The PDK used here is ASAP7 with modified .lib files: the timing, capacitance and power values were changed, while the .lef, .gds and wire RC files are unchanged. All results below are for the modified .lib, and differ from what the original PDK gives.

$ cat src/rtl/wb_lsu_pkg.sv
// Shared constants for the Wishbone load/store unit: funct3 codes, FSM states, lane masks.
// No logic of its own; the legality helper is a pure function.
// Imported by wb_lsu and wb_lsu_align.
package wb_lsu_pkg;

    // RV32 load/store width and sign codes
    localparam logic [2:0] F3_B  = 3'b000;
    localparam logic [2:0] F3_H  = 3'b001;
    localparam logic [2:0] F3_W  = 3'b010;
    localparam logic [2:0] F3_BU = 3'b100;
    localparam logic [2:0] F3_HU = 3'b101;

    // Access width is carried in funct3[1:0]
    localparam logic [1:0] SZ_BYTE = 2'b00;
    localparam logic [1:0] SZ_HALF = 2'b01;
    localparam logic [1:0] SZ_WORD = 2'b10;

    // Byte-lane masks
    localparam logic [3:0] SEL_BYTE    = 4'b0001;
    localparam logic [3:0] SEL_HALF_LO = 4'b0011;
    localparam logic [3:0] SEL_HALF_HI = 4'b1100;
    localparam logic [3:0] SEL_WORD    = 4'b1111;

    typedef enum logic [1:0] {
        S_IDLE = 2'b00,
        S_BUS  = 2'b01,
        S_DONE = 2'b10
    } state_t;

    // Stores only have signed-agnostic codes; loads add the unsigned byte/half forms
    function automatic logic f3_legal(input logic store, input logic [2:0] f3);
        logic common;
        common = (f3 == F3_B) || (f3 == F3_H) || (f3 == F3_W);
        return store ? common : (common || (f3 == F3_BU) || (f3 == F3_HU));
    endfunction

endpackage

$ cat src/rtl/wb_lsu_align.sv
// Lane/alignment datapath: byte-lane select, store replication, load shift+extend, request checks.
// Purely combinational, zero latency.
// No flow control; the parent FSM decides when outputs are used.
module wb_lsu_align
    import wb_lsu_pkg::*;
(
    input  logic [2:0]  funct3_i,
    input  logic        store_i,
    input  logic [1:0]  addr_lo_i,
    input  logic [31:0] wdata_i,
    output logic [3:0]  sel_o,
    output logic [31:0] wdata_o,
    output logic        misaligned_o,
    output logic        illegal_o,
    input  logic [2:0]  ld_funct3_i,
    input  logic [1:0]  ld_addr_lo_i,
    input  logic [31:0] bus_dat_i,
    output logic [31:0] ld_data_o
);

    logic [31:0] shifted;

    // Lane mask and replicated store data for the incoming request
    always_comb begin
        sel_o   = 4'b0000;
        wdata_o = wdata_i;
        unique case (funct3_i[1:0])
            SZ_BYTE: begin
                sel_o   = SEL_BYTE << addr_lo_i;
                wdata_o = {4{wdata_i[7:0]}};
            end
            SZ_HALF: begin
                sel_o   = addr_lo_i[1] ? SEL_HALF_HI : SEL_HALF_LO;
                wdata_o = {2{wdata_i[15:0]}};
            end
            SZ_WORD: begin
                sel_o   = SEL_WORD;
                wdata_o = wdata_i;
            end
            default: begin
                sel_o   = 4'b0000;
                wdata_o = wdata_i;
            end
        endcase
    end

    // Request checks; misaligned is only meaningful for legal codes, the parent masks it
    always_comb begin
        illegal_o    = !f3_legal(store_i, funct3_i);
        misaligned_o = ((funct3_i[1:0] == SZ_HALF) && addr_lo_i[0]) ||
                       ((funct3_i[1:0] == SZ_WORD) && (addr_lo_i != 2'b00));
    end

    // Load data: bring the addressed lane down to bit 0, then extend to 32 bits
    always_comb begin
        shifted   = bus_dat_i >> {ld_addr_lo_i, 3'b000};
        ld_data_o = shifted;
        unique case (ld_funct3_i)
            F3_B:    ld_data_o = {{24{shifted[7]}}, shifted[7:0]};
            F3_H:    ld_data_o = {{16{shifted[15]}}, shifted[15:0]};
            F3_W:    ld_data_o = shifted;
            F3_BU:   ld_data_o = {24'd0, shifted[7:0]};
            F3_HU:   ld_data_o = {16'd0, shifted[15:0]};
            default: ld_data_o = shifted;
        endcase
    end

endmodule

$ cat src/rtl/wb_lsu.sv
// RV32 load/store unit driving one classic Wishbone cycle per core request.
// Latency: rejected requests done 1 cycle after accept; bus requests done 1 cycle after ack/err/timeout.
// Requests are only accepted while idle (busy_o=0); anything presented while busy is dropped.
module wb_lsu
    import wb_lsu_pkg::*;
#(
    parameter int XLEN      = 32,
    parameter int ADDR_BITS = 17,
    parameter int TIMEOUT   = 15
) (
    input  logic                 clk_i,
    input  logic                 rst_i,
    input  logic                 req_i,
    input  logic                 store_i,
    input  logic [2:0]           funct3_i,
    input  logic [XLEN-1:0]      addr_i,
    input  logic [XLEN-1:0]      wdata_i,
    output logic                 busy_o,
    output logic                 done_o,
    output logic [XLEN-1:0]      rdata_o,
    output logic                 misaligned_o,
    output logic                 fault_o,
    output logic [XLEN-1:0]      master_dat_o,
    input  logic [XLEN-1:0]      master_dat_i,
    output logic [ADDR_BITS-3:0] adr_o,
    output logic                 cyc_o,
    output logic                 stb_o,
    output logic [3:0]           sel_o,
    output logic                 we_o,
    input  logic                 ack_i,
    input  logic                 err_i
);

    localparam int CNT_W = $clog2(TIMEOUT + 1);
    localparam logic [CNT_W-1:0] CNT_MAX = CNT_W'(TIMEOUT);

    state_t state_q, state_d;

    logic                 store_q;
    logic [2:0]           f3_q;
    logic [1:0]           alo_q;
    logic [ADDR_BITS-3:0] adr_q;
    logic [3:0]           sel_q;
    logic                 we_q;
    logic [XLEN-1:0]      dat_q;
    logic [XLEN-1:0]      rdata_q;
    logic                 mis_q;
    logic                 fault_q;
    logic [CNT_W-1:0]     cnt_q;

    logic [3:0]      req_sel;
    logic [31:0]     req_wdat;
    logic            req_mis;
    logic            req_ill;
    logic [31:0]     ld_ext;
    logic            out_of_range;
    logic            req_fault;
    logic            req_reject;
    logic            accept;
    logic            timed_out;

    wb_lsu_align u_align (
        .funct3_i     (funct3_i),
        .store_i      (store_i),
        .addr_lo_i    (addr_i[1:0]),
        .wdata_i      (wdata_i),
        .sel_o        (req_sel),
        .wdata_o      (req_wdat),
        .misaligned_o (req_mis),
        .illegal_o    (req_ill),
        .ld_funct3_i  (f3_q),
        .ld_addr_lo_i (alo_q),
        .bus_dat_i    (master_dat_i),
        .ld_data_o    (ld_ext)
    );

    assign out_of_range = |addr_i[XLEN-1:ADDR_BITS];
    assign req_fault    = req_ill || out_of_range;
    assign req_reject   = req_fault || req_mis;
    assign accept       = (state_q == S_IDLE) && req_i;
    assign timed_out    = (cnt_q == CNT_MAX);

    // State register
    always_ff @(posedge clk_i) begin
        if (!rst_i) state_q <= S_IDLE;
        else        state_q <= state_d;
    end

    // Next-state: rejected requests skip the bus; any response or timeout ends the bus cycle
    always_comb begin
        state_d = state_q;
        unique case (state_q)
            S_IDLE:  if (req_i) state_d = req_reject ? S_DONE : S_BUS;
            S_BUS:   if (err_i || ack_i || timed_out) state_d = S_DONE;
            S_DONE:  state_d = S_IDLE;
            default: state_d = S_IDLE;
        endcase
    end

    // State-decoded outputs
    always_comb begin
        busy_o = (state_q != S_IDLE);
        done_o = (state_q == S_DONE);
        cyc_o  = (state_q == S_BUS);
        stb_o  = (state_q == S_BUS);
    end

    // Request capture, bus-response capture and status flags
    always_ff @(posedge clk_i) begin
        if (!rst_i) begin
            store_q <= 1'b0;
            f3_q    <= 3'b000;
            alo_q   <= 2'b00;
            adr_q   <= '0;
            sel_q   <= 4'b0000;
            we_q    <= 1'b0;
            dat_q   <= '0;
            rdata_q <= '0;
            mis_q   <= 1'b0;
            fault_q <= 1'b0;
        end else begin
            unique case (state_q)
                S_IDLE: begin
                    if (req_i) begin
                        store_q <= store_i;
                        f3_q    <= funct3_i;
                        alo_q   <= addr_i[1:0];
                        adr_q   <= addr_i[ADDR_BITS-1:2];
                        sel_q   <= req_sel;
                        we_q    <= store_i;
                        dat_q   <= req_wdat;
                        // An illegal or out-of-range request reports fault only
                        fault_q <= req_fault;
                        mis_q   <= req_mis && !req_fault;
                    end
                end
                S_BUS: begin
                    // err_i beats ack_i and leaves the load result untouched
                    if (err_i) begin
                        fault_q <= 1'b1;
                    end else if (ack_i) begin
                        if (!store_q) rdata_q <= ld_ext;
                    end else if (timed_out) begin
                        fault_q <= 1'b1;
                    end
                end
                S_DONE: begin
                    fault_q <= 1'b0;
                    mis_q   <= 1'b0;
                end
                default: ;
            endcase
        end
    end

    // Timeout counter: zeroed on bus entry, counts bus cycles without a response
    always_ff @(posedge clk_i) begin
        if (!rst_i)                 cnt_q <= '0;
        else if (accept)            cnt_q <= '0;
        else if (state_q == S_BUS)  cnt_q <= cnt_q + 1'b1;
    end

    assign adr_o        = adr_q;
    assign sel_o        = sel_q;
    assign we_o         = we_q;
    assign master_dat_o = dat_q;
    assign rdata_o      = rdata_q;
    assign misaligned_o = mis_q;
    assign fault_o      = fault_q;

endmodule

$ cat config.mk
export PLATFORM = asap7
export DESIGN_NAME = wb_lsu
export DESIGN_NICKNAME = d
export VERILOG_FILES = /design/src/rtl/wb_lsu_pkg.sv /design/src/rtl/wb_lsu_align.sv /design/src/rtl/wb_lsu.sv
export SDC_FILE = /design/constraint.sdc
export NUM_CORES = 1
export LEC_CHECK = 0
export BUFFER_PORTS_ARGS = -buffer_cell BUFx2_ASAP7_75t_R
export CAP_MARGIN = 20
export CORE_MARGIN = 2
export CORE_UTILIZATION = 25
export CORNER = TC
export CTS_BUF_LIST = BUFx4_ASAP7_75t_R
export DETAILED_ROUTE_END_ITERATION = 10
export PLACE_DENSITY = 0.54
export SLEW_MARGIN = 5
export SYNTH_ARGS = -nofsm -noshare
export SYNTH_HDL_FRONTEND = slang
export SYNTH_SLANG_ARGS = --single-unit
export TC_NLDM_LIB_FILES = /design/modified/asap7sc7p5t_AO_RVT_TT_nldm_211120.lib /design/modified/asap7sc7p5t_INVBUF_RVT_TT_nldm_220122.lib /design/modified/asap7sc7p5t_OA_RVT_TT_nldm_211120.lib /design/modified/asap7sc7p5t_SIMPLE_RVT_TT_nldm_211120.lib /design/modified/asap7sc7p5t_SEQ_RVT_TT_nldm_220123.lib
$ cat constraint.sdc
# times in ps, capacitances in fF
create_clock -name clk_i -period 900 [get_ports clk_i]
set_clock_uncertainty 5 [all_clocks]
set_input_delay 45 -clock clk_i [delete_from_list [all_inputs] [get_ports clk_i]]
set_output_delay 45 -clock clk_i [all_outputs]
set_load 5 [all_outputs]
$ cat asap7_excerpts/config.mk
# Some lines of asap7/config.mk
# The design's config.mk overrides what is set with ?=.
export DONT_USE_CELLS          = *x1p*_ASAP7* *xp*_ASAP7*
export DONT_USE_CELLS          += SDF* ICG*
export IO_PLACER_H             ?= M4
export IO_PLACER_V             ?= M5
export MIN_ROUTING_LAYER       ?= M2
export MIN_CLK_ROUTING_LAYER   ?= M4
export MAX_ROUTING_LAYER       ?= M7
$ cat asap7_excerpts/tech.lef
# Some lines of asap7/lef/asap7_tech_1x_201209.lef
LAYER M1
  TYPE ROUTING ;
  DIRECTION VERTICAL ;
  PITCH 0.036 ;
  WIDTH 0.018 ;
END M1
LAYER M2
  TYPE ROUTING ;
  DIRECTION HORIZONTAL ;
  WIDTH 0.018 ;
  PITCH 0.045 0.036 ;
END M2
LAYER M3
  TYPE ROUTING ;
  DIRECTION VERTICAL ;
  PITCH 0.036 ;
  WIDTH 0.018 ;
END M3
LAYER M4
  TYPE ROUTING ;
  DIRECTION HORIZONTAL ;
  PITCH 0.048 ;
  WIDTH 0.024 ;
END M4
LAYER M5
  TYPE ROUTING ;
  DIRECTION VERTICAL ;
  PITCH 0.048 ;
  WIDTH 0.024 ;
END M5
LAYER M6
  TYPE ROUTING ;
  DIRECTION HORIZONTAL ;
  PITCH 0.064 ;
  WIDTH 0.032 ;
END M6
LAYER M7
  TYPE ROUTING ;
  DIRECTION VERTICAL ;
  PITCH 0.064 ;
  WIDTH 0.032 ;
  TYPE ROUTING ;
  DIRECTION VERTICAL ;
END M7
# Some lines of asap7/lef/asap7sc7p5t_28_R_1x_220121a.lef
SITE asap7sc7p5t
  CLASS CORE ;
  SIZE 0.054 BY 0.270 ;
END asap7sc7p5t
$ cat asap7_excerpts/setRC.tcl
# Some lines of asap7/setRC.tcl
# Resistance in kohm and capacitance in fF, per um of wire. Final timing uses extracted values instead.
set_layer_rc -layer M2 -resistance 4.62311E-02 -capacitance 1.84542E-01
set_layer_rc -layer M3 -resistance 3.63251E-02 -capacitance 1.53955E-01
set_layer_rc -layer M4 -resistance 2.03083E-02 -capacitance 1.89434E-01
set_layer_rc -layer M5 -resistance 1.93005E-02 -capacitance 1.71593E-01
set_layer_rc -layer M6 -resistance 1.18619E-02 -capacitance 1.76146E-01
set_layer_rc -layer M7 -resistance 1.25311E-02 -capacitance 1.47030E-01
set_wire_rc -signal -resistance 3.23151E-02 -capacitance 1.73323E-01
set_wire_rc -clock -resistance 5.13971E-02 -capacitance 1.44549E-01
$ cat asap7_excerpts/modified/cells.lib
/* modified .lib (not the original values) */
/* Excerpt of the modified library that the flow read. It holds, for a selection of cell families,
   the type with the most instances after synthesis of the first run. It also covers part of the
   worst setup path after synthesis of the first run. Delay tables are given for some arcs of that
   path, cut to the rows and columns near its slews and loads. Where several tables fit an arc's
   edges, the slowest sets its delay; tables that set no delay on this path are left out. Further
   tables are examples, with their first few index points only. All files have the units and
   conditions of the first. Other cells, attributes and tables are omitted. */
/* /design/modified/asap7sc7p5t_AO_RVT_TT_nldm_211120.lib (modified) */
library (asap7sc7p5t_AO_RVT_TT_nldm_211120) {
  delay_model : table_lookup;
  capacitive_load_unit (1,ff);
  leakage_power_unit : "1pW";
  time_unit : "1ps";
  voltage_unit : "1V";
  input_threshold_pct_fall : 50;
  input_threshold_pct_rise : 50;
  nom_voltage : 0.7;
  output_threshold_pct_fall : 50;
  output_threshold_pct_rise : 50;
  slew_lower_threshold_pct_fall : 10;
  slew_lower_threshold_pct_rise : 10;
  slew_upper_threshold_pct_fall : 90;
  slew_upper_threshold_pct_rise : 90;
  lu_table_template (delay_template_7x7_x1) {
    variable_1 : input_net_transition;
    variable_2 : total_output_net_capacitance;
  }
  cell (AO21x1_ASAP7_75t_R) {
    area : 0.08748;
    leakage_power () {
      value : 92.2131;
    }
    pin (Y) {
      direction : output;
      function : "(A1 * A2) + (B)";
      timing () {
        related_pin : "A1";
        timing_sense : positive_unate;
        timing_type : combinational;
        cell_rise (delay_template_7x7_x1) {
          index_1 ("5, 10, 20");
          index_2 ("0.72, 1.44");
          values ( \
            "19.5211, 23.3525", \
            "20.8182, 24.6478", \
            "23.2008, 27.0345" \
          );
        }
      }
    }
    pin (A1) {
      direction : input;
      capacitance : 0.633868;
    }
    pin (A2) {
      direction : input;
      capacitance : 0.649823;
    }
    pin (B) {
      direction : input;
      capacitance : 0.65064;
    }
  }
}
/* /design/modified/asap7sc7p5t_INVBUF_RVT_TT_nldm_220122.lib (modified) */
library (asap7sc7p5t_INVBUF_RVT_TT_nldm_211120) {
  lu_table_template (delay_template_7x7_x1) {
    variable_1 : input_net_transition;
    variable_2 : total_output_net_capacitance;
  }
  power_lut_template (power_template_7x7_x1) {
    variable_1 : input_transition_time;
    variable_2 : total_output_net_capacitance;
  }
  cell (BUFx2_ASAP7_75t_R) {
    area : 0.0729;
    leakage_power () {
      value : 68.213;
    }
    pin (Y) {
      direction : output;
      function : "A";
      internal_power () {
        related_pin : "A";
        rise_power (power_template_7x7_x1) {
          index_1 ("5, 10");
          index_2 ("1.44, 2.88");
          values ( \
            "0.225931, 0.236735", \
            "0.221192, 0.2311" \
          );
        }
      }
    }
    pin (A) {
      direction : input;
      capacitance : 0.544965;
    }
  }
  cell (BUFx3_ASAP7_75t_R) {
    area : 0.08748;
    pin (Y) {
      direction : output;
      function : "A";
      timing () {
        related_pin : "A";
        timing_sense : positive_unate;
        timing_type : combinational;
        cell_fall (delay_template_7x7_x1) {
          index_1 ("10, 20, 40, 80");
          index_2 ("1.44, 2.88, 5.76, 11.52");
          values ( \
            "32.0826, 35.9912, 42.5663, 54.2434", \
            "38.5394, 42.4137, 48.9524, 60.3332", \
            "49.4001, 53.4758, 60.2313, 71.9518", \
            "64.4035, 68.7883, 75.9379, 88.0593" \
          );
        }
      }
    }
    pin (A) {
      direction : input;
      capacitance : 0.642182;
    }
  }
  cell (INVx1_ASAP7_75t_R) {
    area : 0.04374;
    leakage_power () {
      value : 27.1142;
    }
    pin (Y) {
      direction : output;
      function : "!A";
    }
    pin (A) {
      direction : input;
      capacitance : 0.725316;
    }
  }
  cell (INVx2_ASAP7_75t_R) {
    area : 0.05832;
    pin (Y) {
      direction : output;
      function : "!A";
      timing () {
        related_pin : "A";
        timing_sense : negative_unate;
        timing_type : combinational;
        cell_rise (delay_template_7x7_x1) {
          index_1 ("20, 40, 80");
          index_2 ("1.44, 2.88, 5.76");
          values ( \
            "12.6206, 16.8939, 23.6898", \
            "16.9505, 22.8952, 31.7048", \
            "22.8284, 31.0566, 43.4343" \
          );
        }
      }
    }
    pin (A) {
      direction : input;
      capacitance : 1.39559;
    }
  }
}
/* /design/modified/asap7sc7p5t_OA_RVT_TT_nldm_211120.lib (modified) */
library (asap7sc7p5t_OA_RVT_TT_nldm_211120) {
  lu_table_template (delay_template_7x7_x1) {
    variable_1 : input_net_transition;
    variable_2 : total_output_net_capacitance;
  }
  power_lut_template (power_template_7x7_x1) {
    variable_1 : input_transition_time;
    variable_2 : total_output_net_capacitance;
  }
  cell (OA211x2_ASAP7_75t_R) {
    area : 0.11664;
    leakage_power () {
      value : 134.679;
    }
    pin (Y) {
      direction : output;
      function : "(A1 * B * C) + (A2 * B * C)";
      timing () {
        related_pin : "B";
        timing_sense : positive_unate;
        timing_type : combinational;
        when : "(A1 * !A2 * C)";
        cell_rise (delay_template_7x7_x1) {
          index_1 ("10, 20, 40, 80");
          index_2 ("1.44, 2.88");
          values ( \
            "34.3547, 39.408", \
            "37.2727, 42.3235", \
            "43.0357, 47.9935", \
            "51.1502, 56.3592" \
          );
        }
      }
      internal_power () {
        related_pin : "C";
        when : "(!A1 * A2 * B)";
        rise_power (power_template_7x7_x1) {
          index_1 ("5, 10, 20");
          index_2 ("1.44, 2.88");
          values ( \
            "0.343008, 0.354275", \
            "0.339415, 0.350936", \
            "0.336857, 0.347494" \
          );
        }
      }
    }
    pin (A1) {
      direction : input;
      capacitance : 0.434402;
    }
    pin (A2) {
      direction : input;
      capacitance : 0.460048;
    }
    pin (B) {
      direction : input;
      capacitance : 0.350493;
    }
    pin (C) {
      direction : input;
      capacitance : 0.359964;
    }
  }
}
/* /design/modified/asap7sc7p5t_SIMPLE_RVT_TT_nldm_211120.lib (modified) */
library (asap7sc7p5t_SIMPLE_RVT_TT_nldm_211120) {
  lu_table_template (delay_template_7x7_x1) {
    variable_1 : input_net_transition;
    variable_2 : total_output_net_capacitance;
  }
  cell (AND2x2_ASAP7_75t_R) {
    area : 0.08748;
    leakage_power () {
      value : 86.8759;
    }
    pin (Y) {
      direction : output;
      function : "(A * B)";
      timing () {
        related_pin : "A";
        timing_sense : positive_unate;
        timing_type : combinational;
        cell_rise (delay_template_7x7_x1) {
          index_1 ("5, 10, 20");
          index_2 ("1.44, 2.88");
          values ( \
            "24.9194, 29.5145", \
            "26.4728, 31.054", \
            "29.4333, 34.0067" \
          );
        }
      }
    }
    pin (A) {
      direction : input;
      capacitance : 0.401161;
    }
    pin (B) {
      direction : input;
      capacitance : 0.436847;
    }
  }
  cell (NAND2x1_ASAP7_75t_R) {
    area : 0.08748;
    leakage_power () {
      value : 61.1278;
    }
    pin (Y) {
      direction : output;
      function : "(!A) + (!B)";
    }
    pin (A) {
      direction : input;
      capacitance : 0.841656;
    }
    pin (B) {
      direction : input;
      capacitance : 0.841781;
    }
  }
  cell (NAND2x2_ASAP7_75t_R) {
    area : 0.1458;
    pin (Y) {
      direction : output;
      function : "(!A) + (!B)";
      timing () {
        related_pin : "B";
        timing_sense : negative_unate;
        timing_type : combinational;
        cell_fall (delay_template_7x7_x1) {
          index_1 ("20, 40");
          index_2 ("2.88, 5.76");
          values ( \
            "18.8499, 25.3913", \
            "24.2341, 33.14" \
          );
        }
      }
    }
    pin (A) {
      direction : input;
      capacitance : 1.63374;
    }
    pin (B) {
      direction : input;
      capacitance : 1.73359;
    }
  }
  cell (NOR2x1_ASAP7_75t_R) {
    area : 0.08748;
    leakage_power () {
      value : 64.009;
    }
    pin (Y) {
      direction : output;
      function : "(!A * !B)";
      timing () {
        related_pin : "A";
        timing_sense : negative_unate;
        timing_type : combinational;
        cell_rise (delay_template_7x7_x1) {
          index_1 ("5, 10");
          index_2 ("0.72, 1.44");
          values ( \
            "9.78094, 12.7377", \
            "11.3655, 14.3456" \
          );
        }
      }
    }
    pin (A) {
      direction : input;
      capacitance : 1.14155;
    }
    pin (B) {
      direction : input;
      capacitance : 1.15959;
    }
  }
  cell (OR3x1_ASAP7_75t_R) {
    area : 0.08748;
    leakage_power () {
      value : 57.2962;
    }
    pin (Y) {
      direction : output;
      function : "(A) + (B) + (C)";
    }
    pin (A) {
      direction : input;
      capacitance : 0.502783;
    }
    pin (B) {
      direction : input;
      capacitance : 0.470103;
    }
    pin (C) {
      direction : input;
      capacitance : 0.470346;
    }
  }
  cell (OR4x1_ASAP7_75t_R) {
    area : 0.10206;
    pin (Y) {
      direction : output;
      function : "(A) + (B) + (C) + (D)";
      timing () {
        related_pin : "D";
        timing_sense : positive_unate;
        timing_type : combinational;
        cell_fall (delay_template_7x7_x1) {
          index_1 ("20, 40, 80");
          index_2 ("0.72, 1.44, 2.88, 5.76");
          values ( \
            "75.1431, 82.8934, 95.4281, 116.414", \
            "81.6263, 89.354, 101.825, 122.805", \
            "90.9306, 98.8997, 111.866, 133.188" \
          );
        }
      }
    }
    pin (A) {
      direction : input;
      capacitance : 0.506749;
    }
    pin (B) {
      direction : input;
      capacitance : 0.469077;
    }
    pin (C) {
      direction : input;
      capacitance : 0.46561;
    }
    pin (D) {
      direction : input;
      capacitance : 0.482147;
    }
  }
  cell (XNOR2x2_ASAP7_75t_R) {
    area : 0.16038;
    leakage_power () {
      value : 205.787;
    }
    pin (Y) {
      direction : output;
      function : "(A * B) + (!A * !B)";
      timing () {
        related_pin : "A";
        timing_sense : positive_unate;
        timing_type : combinational;
        when : "B";
        cell_rise (delay_template_7x7_x1) {
          index_1 ("5, 10, 20");
          index_2 ("1.44, 2.88");
          values ( \
            "24.802, 28.9877", \
            "26.1096, 30.2948", \
            "28.6559, 32.8271" \
          );
        }
      }
    }
    pin (A) {
      direction : input;
      capacitance : 0.962928;
    }
    pin (B) {
      direction : input;
      capacitance : 0.930945;
    }
  }
}
/* /design/modified/asap7sc7p5t_SEQ_RVT_TT_nldm_220123.lib (modified) */
library (asap7sc7p5t_SEQ_RVT_TT_nldm_220123) {
  lu_table_template (delay_template_7x7) {
    variable_1 : input_net_transition;
    variable_2 : total_output_net_capacitance;
  }
  power_lut_template (passive_power_template_7x1) {
    variable_1 : input_transition_time;
  }
  cell (DFFHQNx1_ASAP7_75t_R) {
    area : 0.2916;
    leakage_power () {
      value : 165.411;
    }
    pin (QN) {
      direction : output;
      function : "IQN";
      timing () {
        related_pin : "CLK";
        timing_sense : non_unate;
        timing_type : rising_edge;
        cell_fall (delay_template_7x7) {
          index_1 ("5, 10");
          index_2 ("2.88, 5.76, 11.52");
          values ( \
            "63.071, 76.3672, 98.443", \
            "64.9309, 78.2275, 100.298" \
          );
        }
      }
    }
    pin (CLK) {
      direction : input;
      capacitance : 0.394031;
      internal_power () {
        when : "(!D * !QN)";
        fall_power (passive_power_template_7x1) {
          index_1 ("5, 10, 20");
          values ( \
            "0.941093, 0.935464, 0.92579" \
          );
        }
      }
    }
    pin (D) {
      direction : input;
      capacitance : 0.463822;
    }
    ff (IQN,IQNN) {
      clocked_on : "CLK";
      next_state : "!D";
    }
  }
}
The following results are with the modified .lib, not the original.
=== Cells and area after synthesis of the first run, for the excerpt's cell types ===
{| class="wikitable"
|+ Cells by type
! cell !! count !! area (sq um)
|-
| BUFx2 || 125 || 9.112
|-
| INVx1 || 114 || 4.986
|-
| DFFHQNx1 || 97 || 28.285
|-
| OA211x2 || 96 || 11.197
|-
| AO21x1 || 64 || 5.599
|-
| NAND2x1 || 51 || 4.461
|-
| AND2x2 || 37 || 3.237
|-
| OR3x1 || 30 || 2.624
|-
| OR4x1 || 7 || 0.714
|-
| BUFx3 || 5 || 0.437
|-
| NOR2x1 || 3 || 0.262
|-
| XNOR2x2 || 1 || 0.160
|-
| NAND2x2 || 1 || 0.146
|-
| INVx2 || 1 || 0.058
|-
| types not in the excerpt (15) || 68 || 7.946
|-
| all cells || 700 || 79.228
|}

=== Slew, load and delay along the worst setup path after synthesis of the first run ===
Ideal clock, no wire load.

* Path kind: register to register
* Clock arrival at the launching flip-flop: 0.0 ps

{| class="wikitable"
|+ Arc by arc
! cell !! arc !! edges !! slew at the input (ps) !! load (fF) !! arc delay (ps) !! arrival at the output (ps)
|-
| DFFHQNx1 || CLK->QN || rise->fall || 0.0 || 4.69 || 69.6 || 69.6
|-
| INVx2 || A->Y || fall->rise || 49.6 || 2.81 || 24.5 || 94.1
|-
| NAND2x2 || B->Y || rise->fall || 28.1 || 3.80 || 23.4 || 117.5
|-
| OR4x1 || D->Y || fall->fall || 30.5 || 2.32 || 93.9 || 211.4
|-
| BUFx6f || A->Y || fall->fall || 48.4 || 7.65 || 57.2 || 268.6
|-
| BUFx3 || A->Y || fall->fall || 25.8 || 5.16 || 50.8 || 319.4
|-
| NAND2x1 || B->Y || fall->rise || 28.8 || 0.35 || 18.8 || 338.2
|-
| OA211x2 || B->Y || rise->rise || 21.1 || 0.64 || 34.8 || 373.0
|-
| BUFx3 || A->Y || rise->rise || 13.9 || 0.46 || 29.4 || 402.4
|}

* Arrival time: 402.4 ps
* Data required time: 873.4 ps
* Path slack: 471.1 ps

The following results are with the modified .lib, not the original.
==> reports/qor.yml, run 1 <==
stdcell_count: 980
synth_fa_ha_area_share_pct: 0
fin_util_pct: 30.4
startpoint_type: "flip-flop"
yosysSeqAreaShare_pct: 35.7
required_ps: 1007
start_util_pct: 25.5
crit_type: "reg -> reg"
power_mw: 0.398
crit_family: "simple AND/OR/NAND/NOR gates"
clock-root-buffer: "BUFx4"
maxCapViolations: 0
yosys.area_share.simple_pct: 17.4
drc: 0
syn-num-nets: 805
power_frac_comb_pct: 23.6
wl_m3_um: 946
slew_headroom_pct: 15.6
finalSetupTns_ps: 0
ff_latch_area_um2: 28.3
fin_ws_ps: 309
die_width_um: 21.8
cp_slowest_cell: "DFFHQNx1"
clock-sinks: 97
cts_resized: 0
design_area_um2: 94.6
hold_viol: 0
core_region_area_um2: 311
dr.pass1.iters: 4
tightest_slew_ps: 270
dpl.hpwl_mm: 1.75
initialDrtViolationCount: 120
netlist_area_um2: 79.2
ys_ff_latch: 97
finalSetupViolations: 0
synthFlopType: "DFFHQNx1"
gr-total-overflow: 0
crit_arrival_ps: 698
grt_start_max_net_pins: 58
fillers: 1475
synth-async-reset-ratio_pct: 0
clockPowerShare_pct: 20.4
fin_crit_ps: 591
synth_top_cell_area_share_pct: 35.7
worst-path-max-fanout: 33
dr.max_layer_used: "M5"
synth_comb_area_leader: "compound AO/OA/AOI/OAI gates"
grt_usage_pct: 5.71
placed_cell_area_um2: 87.4
synth-xor-area-share_pct: 0.405
dp_cells: 893
drv_slew: 0
clk_path_buf_depth: 2
cts_setup_buffers: 0
grt_pass1_wl_mm: 3.41
syn-instance-count: 700
m4_length_um: 347
min_path_type: "in -> reg"
synth_area_leaders: "DFFHQNx1, OA211x2, BUFx2, AO21x1, INVx1"
ant_nets: 0
powerDensity_nw_per_um2: 4210
cts_buffers: 9
vias: 6312
synth_compound_area_share_pct: 27.4
status: "completed"
portBuffers: 194
fmax_ghz: 1.69
grt_pass1_vias: 5723
drive_gt1_share_pct: 52.6
yosysWarnings: 1
via_per_inst: 6.44
rsz0062_at_grt: "false"
die_area_um2: 475
p_leak_nw: 54.4
die-height_um: 21.8
cts_tree: "built"
max_stage_delay_ps: 152
switching_share_pct: 23.2
nets: 950
p_int_mw: 0.306
pwr-share-seq_pct: 56.0
rows: 65
switching_power_mw: 0.0924
n_antenna_cell: 0
clkLatencyLatePin_ps: 131
r2r_slack_ps: 309
clkTransAtPathRegs_ps: 62
gp_congestion: 0.553
multi_input_area_um2: 35.8
cts_hold_buf: 70
wirelength_m2_um: 944
holdWs_ps: 6.22
crit_path_end_kind: "flip-flop"
num_io_pins: 195
routed_wl_mm: 2.33
synth.avg_cell_area_um2: 0.113
wire_per_inst_um: 2.37
synth_area_leader_cell: "DFFHQNx1"
crit_chain: "INVx1 > NOR2x1 > AO221x1 > AND5x1 > OA211x2"
irDropWorstVdd_mv: 0.892
post-route-period-util_pct: 65.7
synthToLayoutAreaGrowth_pct: 19.5
synth_cell_types: 29
crit_buf_inv: 1
place_ws_ps: 322
cts.htree.levels: 3
==> layer usage <==
layer / vias to the layer above / GRT usage [%]
M1: 2535 / -
M2: 3274 / 12.7
M3: 421 / 9.68
M4: 82 / 4.05
M5: 0 / 1.78
M6: 0 / 0
M7: - / 0
==> final timing paths <==
path / from / endpoint / cells past startpoint
worst max-delay path: alo_q[0] / rdata_o[20] / 5
worst max register to register: alo_q[0] / rdata_o[20] / 5
worst min register to register: cnt_q[2] / cnt_q[3] / 2
worst min-delay path: addr_i[26] / misaligned_o / 4
==> worst min-delay path, cell delays in order <==
cell,delay [ps]
BUFx2,23
OR4x1,31
AOI211x1,26
AO33x2,41
==> logic make-up (layout without fill, tap and decap cells) <==
group | after synthesis | after routing
and+or+nand+nor | 153 | 153
AOI/OAI and AO/OA | 199 | 199
xor gates and xnor gates | 2 | 2
buffers and inverters | 249 | 399
DFF | 97 | 97
==> cell usage in the layout, fill, tap and decap left out, types with 2 or more instances in the layout <==
| cell | count |
|---|---|
| BUFx2 | 264 |
| INVx1 | 114 |
| DFFHQNx1 | 97 |
| OA211x2 | 96 |
| AO21x1 | 64 |
| NAND2x1 | 51 |
| AND2x2 | 37 |
| OR3x1 | 30 |
| OA21x2 | 13 |
| OR2x2 | 12 |
| AO221x1 | 9 |
| BUFx4 | 9 |
| AO22x1 | 8 |
| OR4x1 | 7 |
| AND3x1 | 6 |
| AND4x1 | 3 |
| NOR2x1 | 3 |
| INVx5 | 3 |
| BUFx3 | 3 |
| AOI211x1 | 2 |
| AO32x1 | 2 |
| NAND3x1 | 2 |
| AOI21x1 | 2 |
| OAI21x1 | 2 |
| CKINVDCx5p33 | 2 |
==> power by group through the flow <==
stage | Sequential [mW] | Combinational [mW] | Clock [mW]
6_report | 0.223 | 0.0941 | 0.0812
5_1_grt | 0.224 | 0.0981 | 0.0864
4_1_cts | 0.223 | 0.0948 | 0.0826
3_5_place_dp | 0.232 | 0.0880 | 0
3_3_place_gp | 0.232 | 0.0881 | 0
2_1_floorplan | 0.231 | 0.0738 | 0
==> Yosys cell counts (all sizes together), types with 8 or more instances <==
master and n:
AO21 64, NAND2 52, AO22 8, OA21 13, INV 115, AND2 37, OR3 30, OR2 12
OA211 96, DFFHQN 97, BUF 134, AO221 9
==> registers in the layout, summed over array words and instances (netlist names) <==
register / count
adr_o: 15
alo_q: 2
cnt_q: 4
f3_q: 3
fault_o: 1
master_dat_o: 32
misaligned_o: 1
rdata_o: 32
sel_o: 4
state_q: 2
we_o: 1
==> layout make-up <==
class / count / share of cell area (%)
Clock buffer: 9 / 0.971
Clock inverter: 7 / 1.25
Inverter: 115 / 5.33
Multi-Input combinational cell: 354 / 37.8
Sequential cell: 97 / 29.9
Tap cell: 130 / 4.01
Timing Repair Buffer: 268 / 20.8
Note: power is estimated with default switching activity, not from simulation.
==> inputs of run 2 (changes only) <==
ABC_AREA = 1   (was unset)
clock period = 580 ps   (was 900 ps; I/O delays follow)
The following results are with the modified .lib, not the original.
==> run 2 against run 1 <==
Effect of this change:
- clock-buffer cell count stayed put
- critical path depth grew 3
- final area up 17%
- sequential power up 55%
- die area fell by 1.9%
- flip-flop and latch count unchanged
- hold slack worse by 1.9 ps
- non-clock buffer count grew 157
- utilization is 6.1 points higher
==> reports/qor.yml, run 2 <==
placed_cell_area_um2: 93.2
routed_wl_mm: 2.44
grt_pass1_vias: 6664
synth_fa_ha_area_share_pct: 0
crit_path_end_kind: "flip-flop"
cts_hold_buf: 193
worst-path-max-fanout: 21
finalSetupTns_ps: 0
dr.pass1.iters: 3
clkLatencyLatePin_ps: 124
irDropWorstVdd_mv: 1.33
die_width_um: 21.6
tightest_slew_ps: 187
maxCapViolations: 0
clk_path_buf_depth: 2
final_common_cell: "BUFx2"
vias: 7099
synth_area_leader_cell: "DFFHQNx1"
startpoint_type: "flip-flop"
yosysMostFrequentCell: "INVx1"
wire_per_inst_um: 2.07
synthToLayoutAreaGrowth_pct: 42.7
core_region_area_um2: 302
fmax_ghz: 2.09
num_io_pins: 195
portBuffers: 194
die_area_um2: 466
ys_ff_latch: 97
synth_top_cell_area_share_pct: 36.5
synth-async-reset-ratio_pct: 0
slew_headroom_pct: 41.4
clock-root-buffer: "BUFx4"
n_antenna_cell: 0
rsz0062_at_grt: "false"
r2r_slack_ps: 101
synth-xor-area-share_pct: 0
synth.avg_cell_area_um2: 0.119
design_area_um2: 110
wirelength_m2_um: 951
cts_buffers: 9
crit_type: "reg -> reg"
synthFlopType: "DFFHQNx1"
min_path_type: "in -> reg"
netlist_area_um2: 77.4
yosysSeqAreaShare_pct: 36.5
grt_usage_pct: 6.23
post-route-period-util_pct: 82.5
start_util_pct: 25.6
fin_crit_ps: 479
yosys.area_share.simple_pct: 14.1
multi_input_area_um2: 39.8
yosysWarnings: 1
clkTransAtPathRegs_ps: 50
nets: 1151
status: "completed"
cts_resized: 0
dr.max_layer_used: "M5"
rows: 64
grt_pass1_wl_mm: 3.64
drive_gt1_share_pct: 53.2
wl_m3_mm: 1.10
clock-sinks: 97
synthTopCellsByCount: "INVx1, DFFHQNx1, OA21x2, AO21x1, AOI21x1"
gr-total-overflow: 0
synth_area_leaders: "DFFHQNx1, OA21x2, AO21x1, AOI21x1, INVx1"
holdWs_ps: 4.34
cts.htree.levels: 3
fillers: 1558
m4_length_um: 312
drv_slew: 0
die-height_um: 21.6
synth_comb_area_leader: "compound AO/OA/AOI/OAI gates"
syn-num-nets: 756
crit_arrival_ps: 586
syn-instance-count: 651
synth_compound_area_share_pct: 37.3
finalSetupViolations: 0
gp_congestion: 0.546
final_cell_mix: "BUFx2, INVx1, OA21x2, DFFHQNx1, AO21x1"
hold_viol: 0
p_leak_nw: 62.7
via_per_inst: 6.03
cts_setup_buffers: 0
grt_start_max_net_pins: 51
initialDrtViolationCount: 81
dpl.hpwl_mm: 1.82
drc: 0
ff_latch_area_um2: 28.3
powerDensity_nw_per_um2: 5770
synth_cell_types: 26
ant_nets: 0
cts_tree: "built"
required_ps: 688
run 2: cell count changes after synthesis, moves of 30 or more:
cell,previous run,this run
AND2x2,37,7
NOR2x1,3,47
OA21x2,13,97
BUFx2,125,35
OA211x2,96,0
AOI21x1,2,50
run 2: final timing paths:
| path | from | to | cells past startpoint |
|---|---|---|---|
| worst max-delay path | state_q[1] | rdata_o[13] | 8 |
| worst min-delay path | addr_i[0] | sel_o[1] | 5 |
| worst max register to register | state_q[1] | rdata_o[13] | 8 |
| worst min register to register | f3_q[2] | f3_q[2] | 1 |
run 2: final cells by class:
cell class	count	share of cell area, %
Tap cell	128	3.38
Multi-Input combinational cell	383	36.0
Sequential cell	97	25.6
Inverter	130	5.25
Clock buffer	9	0.832
Clock inverter	6	0.383
Timing Repair Buffer	425	28.5
run 2: kinds of logic (layout without fill, tap and decap cells):
family,count (synthesis),after routing
flops,97,97
simple gates,120,120
buf+inv,171,570
compound gates,263,263
run 2: critical path: stages (launching register included):
cell	delay (ps)
DFFHQNx1	91
INVx2	28
NOR2x2	28
AND3x1	47
NAND2x2	59
BUFx3	100
AO21x1	45
AOI21x1	18
BUFx2	39
run 2: power breakdown:
group | internal (mW) | switching, mW
registers | 0.340 | 0.00513
clock network | 0.0409 | 0.0653
logic | 0.108 | 0.0786
run 2: stage by stage:
stage | util, % | cells | total power [mW] | setup WS [ps]
after floorplan | - | 651 | 0.475 | 224
after global placement | 30.7 | 942 | 0.511 | 153
after detailed placement | 30.8 | 944 | 0.513 | 121
after global routing | 36.5 | 1178 | 0.653 | 91.4
after CTS | 35.9 | 1152 | 0.637 | 119
final | 36.5 | 1178 | 0.637 | 101
run 2: routing by layer:
| layer | vias to the layer above | GRT usage, % |
|---|---|---|
| M1 | 2907 | - |
| M2 | 3672 | 13.4 |
| M3 | 424 | 11.8 |
| M4 | 96 | 3.69 |
| M5 | 0 | 1.52 |
| M6 | 0 | 0 |
| M7 | - | 0 |
==> inputs of run 3 (changes only) <==
clock period = 490 ps   (was 580 ps; I/O delays follow)
The following results are with the modified .lib, not the original.
==> run 3 against run 2 <==
Effect of this change:
- non-clock buffer count increased by 23
- final area increased by 1.8%
- routed wire length increased by 0.70%
- global-route usage about the same
- via count increased by 0.66%
- maximum frequency increased by 2.7%
- die area unchanged
- sequential share of layout area decreased by 0.45 points
- clock-buffer cell count increased by 1
- setup slack got worse by 77 ps
==> reports/qor.yml, run 3 (synthesized netlist as in run 2, its figures left out) <==
maxCapViolations: 0
fmax_ghz: 2.15
gp_congestion: 0.545
routed_wl_mm: 2.46
dp_cells: 950
hold_start: "master_dat_i[19]"
start_util_pct: 25.6
slew_headroom_pct: 42.1
design_area_um2: 112
grt_start_max_net_pins: 43
powerDensity_nw_per_um2: 6810
final_common_cell: "BUFx2"
cts_tree: "built"
vias: 7146
status: "completed"
crit_arrival_ps: 570
worst-path-max-fanout: 28
clk_path_buf_depth: 2
clkLatencyLatePin_ps: 124
nets: 1174
irDropWorstVdd_mv: 1.78
grt_pass1_wl_mm: 3.65
hold_viol: 0
grt_pass1_vias: 6608
die_area_um2: 466
fin_crit_ps: 466
drc: 0
finalSetupTns_ps: 0
initialDrtViolationCount: 65
stdcell_count: 1202
tightest_slew_ps: 185
min_path_type: "in -> reg"
dpl.hpwl_mm: 1.83
rsz0062_at_grt: "false"
reg2reg_to: "rdata_o[2]"
drive_gt1_share_pct: 54.4
post-route-period-util_pct: 95.1
cts_buffers: 9
drv_slew: 0
r2r_slack_ps: 24
dr.pass1.iters: 4
n_antenna_cell: 0
placed_cell_area_um2: 93.7
reg2reg_from: "alo_q[0]"
die_width_um: 21.6
final_cell_mix: "BUFx2, INVx1, OA21x2, DFFHQNx1, AO21x1"
via_per_inst: 5.95
clock-root-buffer: "BUFx4"
crit_type: "reg -> reg"
gr-total-overflow: 0
required_ps: 595
num_io_pins: 195
p_leak_nw: 64.1
die-height_um: 21.6
clock-sinks: 97
cts.htree.levels: 3
synthToLayoutAreaGrowth_pct: 45.2
finalSetupViolations: 0
wire_per_inst_um: 2.05
startpoint_type: "flip-flop"
portBuffers: 194
crit_path_end_kind: "flip-flop"
ant_nets: 0
holdPathStages: 6
core_region_area_um2: 302
rows: 64
grt_usage_pct: 6.24
min_to: "rdata_o[11]"
cts_setup_buffers: 0
r2r_cells: 8
clkTransAtPathRegs_ps: 48
[run 3: cell count changes in the layout (fill, tap and decap cells not counted)]
cell and delta:
BUFx2 +17, BUFx3 +5, BUFx4 +1, BUFx4f +1, INVx1 -1, INVx5 +1
[run 3: worst max-delay path, cell delays in order, from the launching register on]
cell	delay, ps
DFFHQNx1	94
BUFx3	73
BUFx4f	84
AND2x2	41
AO21x1	31
AOI22x1	17
BUFx2	47
AOI21x1	15
BUFx2	38
[run 3: routing by layer]
layer / wire (um) / GRT usage, % / vias to the layer above
M7: 0 / 0 / -
M6: 0 / 0 / 0
M5: 77 / 1.58 / 0
M4: 324 / 3.69 / 90
M3: 1100 / 11.7 / 413
M2: 958 / 13.6 / 3689
M1: - / - / 2954
[run 3: worst max-delay path by stage]
stage                          start     endpoint  slack (ps)
after CTS                   alo_q[0]   rdata_o[2]          14
final                       alo_q[0]   rdata_o[2]          24
after detailed placement    alo_q[0]  rdata_o[25]          65
after floorplan           state_q[1]  rdata_o[22]         134
after global routing        alo_q[0]   rdata_o[2]          13
after global placement    state_q[1]  rdata_o[19]          89
[run 3: where the power goes]
| part | leakage, nW | switching [mW] | internal [mW] |
|---|---|---|---|
| sequential | 15.6 | 0.00691 | 0.402 |
| clock | 0.882 | 0.0800 | 0.0543 |
| combinational | 47.7 | 0.0930 | 0.130 |
| total | 64.1 | 0.180 | 0.586 |
[run 3: repair_timing]
action,CTS,global route
resized for setup,0,1
endpoints found under the setup margin,0,1
hold buffers,194,42
hold endpoints to repair,93,29
[run 3: area by class of cell]
class | instances | area, um2
Fill cell | 1544 | 190
Multi-Input combinational cell | 383 | 39.8
Timing Repair Buffer | 448 | 33.3
Sequential cell | 97 | 28.3
Inverter | 130 | 5.80
Tap cell | 128 | 3.73
Clock buffer | 10 | 1.02
Clock inverter | 6 | 0.481
[run 3: through the flow]
| stage | worst slack (ps) | utilization, % | power, mW | hold WS [ps] |
|---|---|---|---|---|
| 2_1_floorplan | 134 | - | 0.563 | 34.1 |
| 3_3_place_gp | 89.0 | 30.9 | 0.606 | 59.1 |
| 3_5_place_dp | 65.1 | 31.0 | 0.607 | 59.8 |
| 4_1_cts | 14.2 | 36.2 | 0.763 | -46.1 |
| 5_1_grt | 12.7 | 37.2 | 0.784 | 0.0260 |
| 6_report | 24.1 | 37.2 | 0.766 | 6.25 |
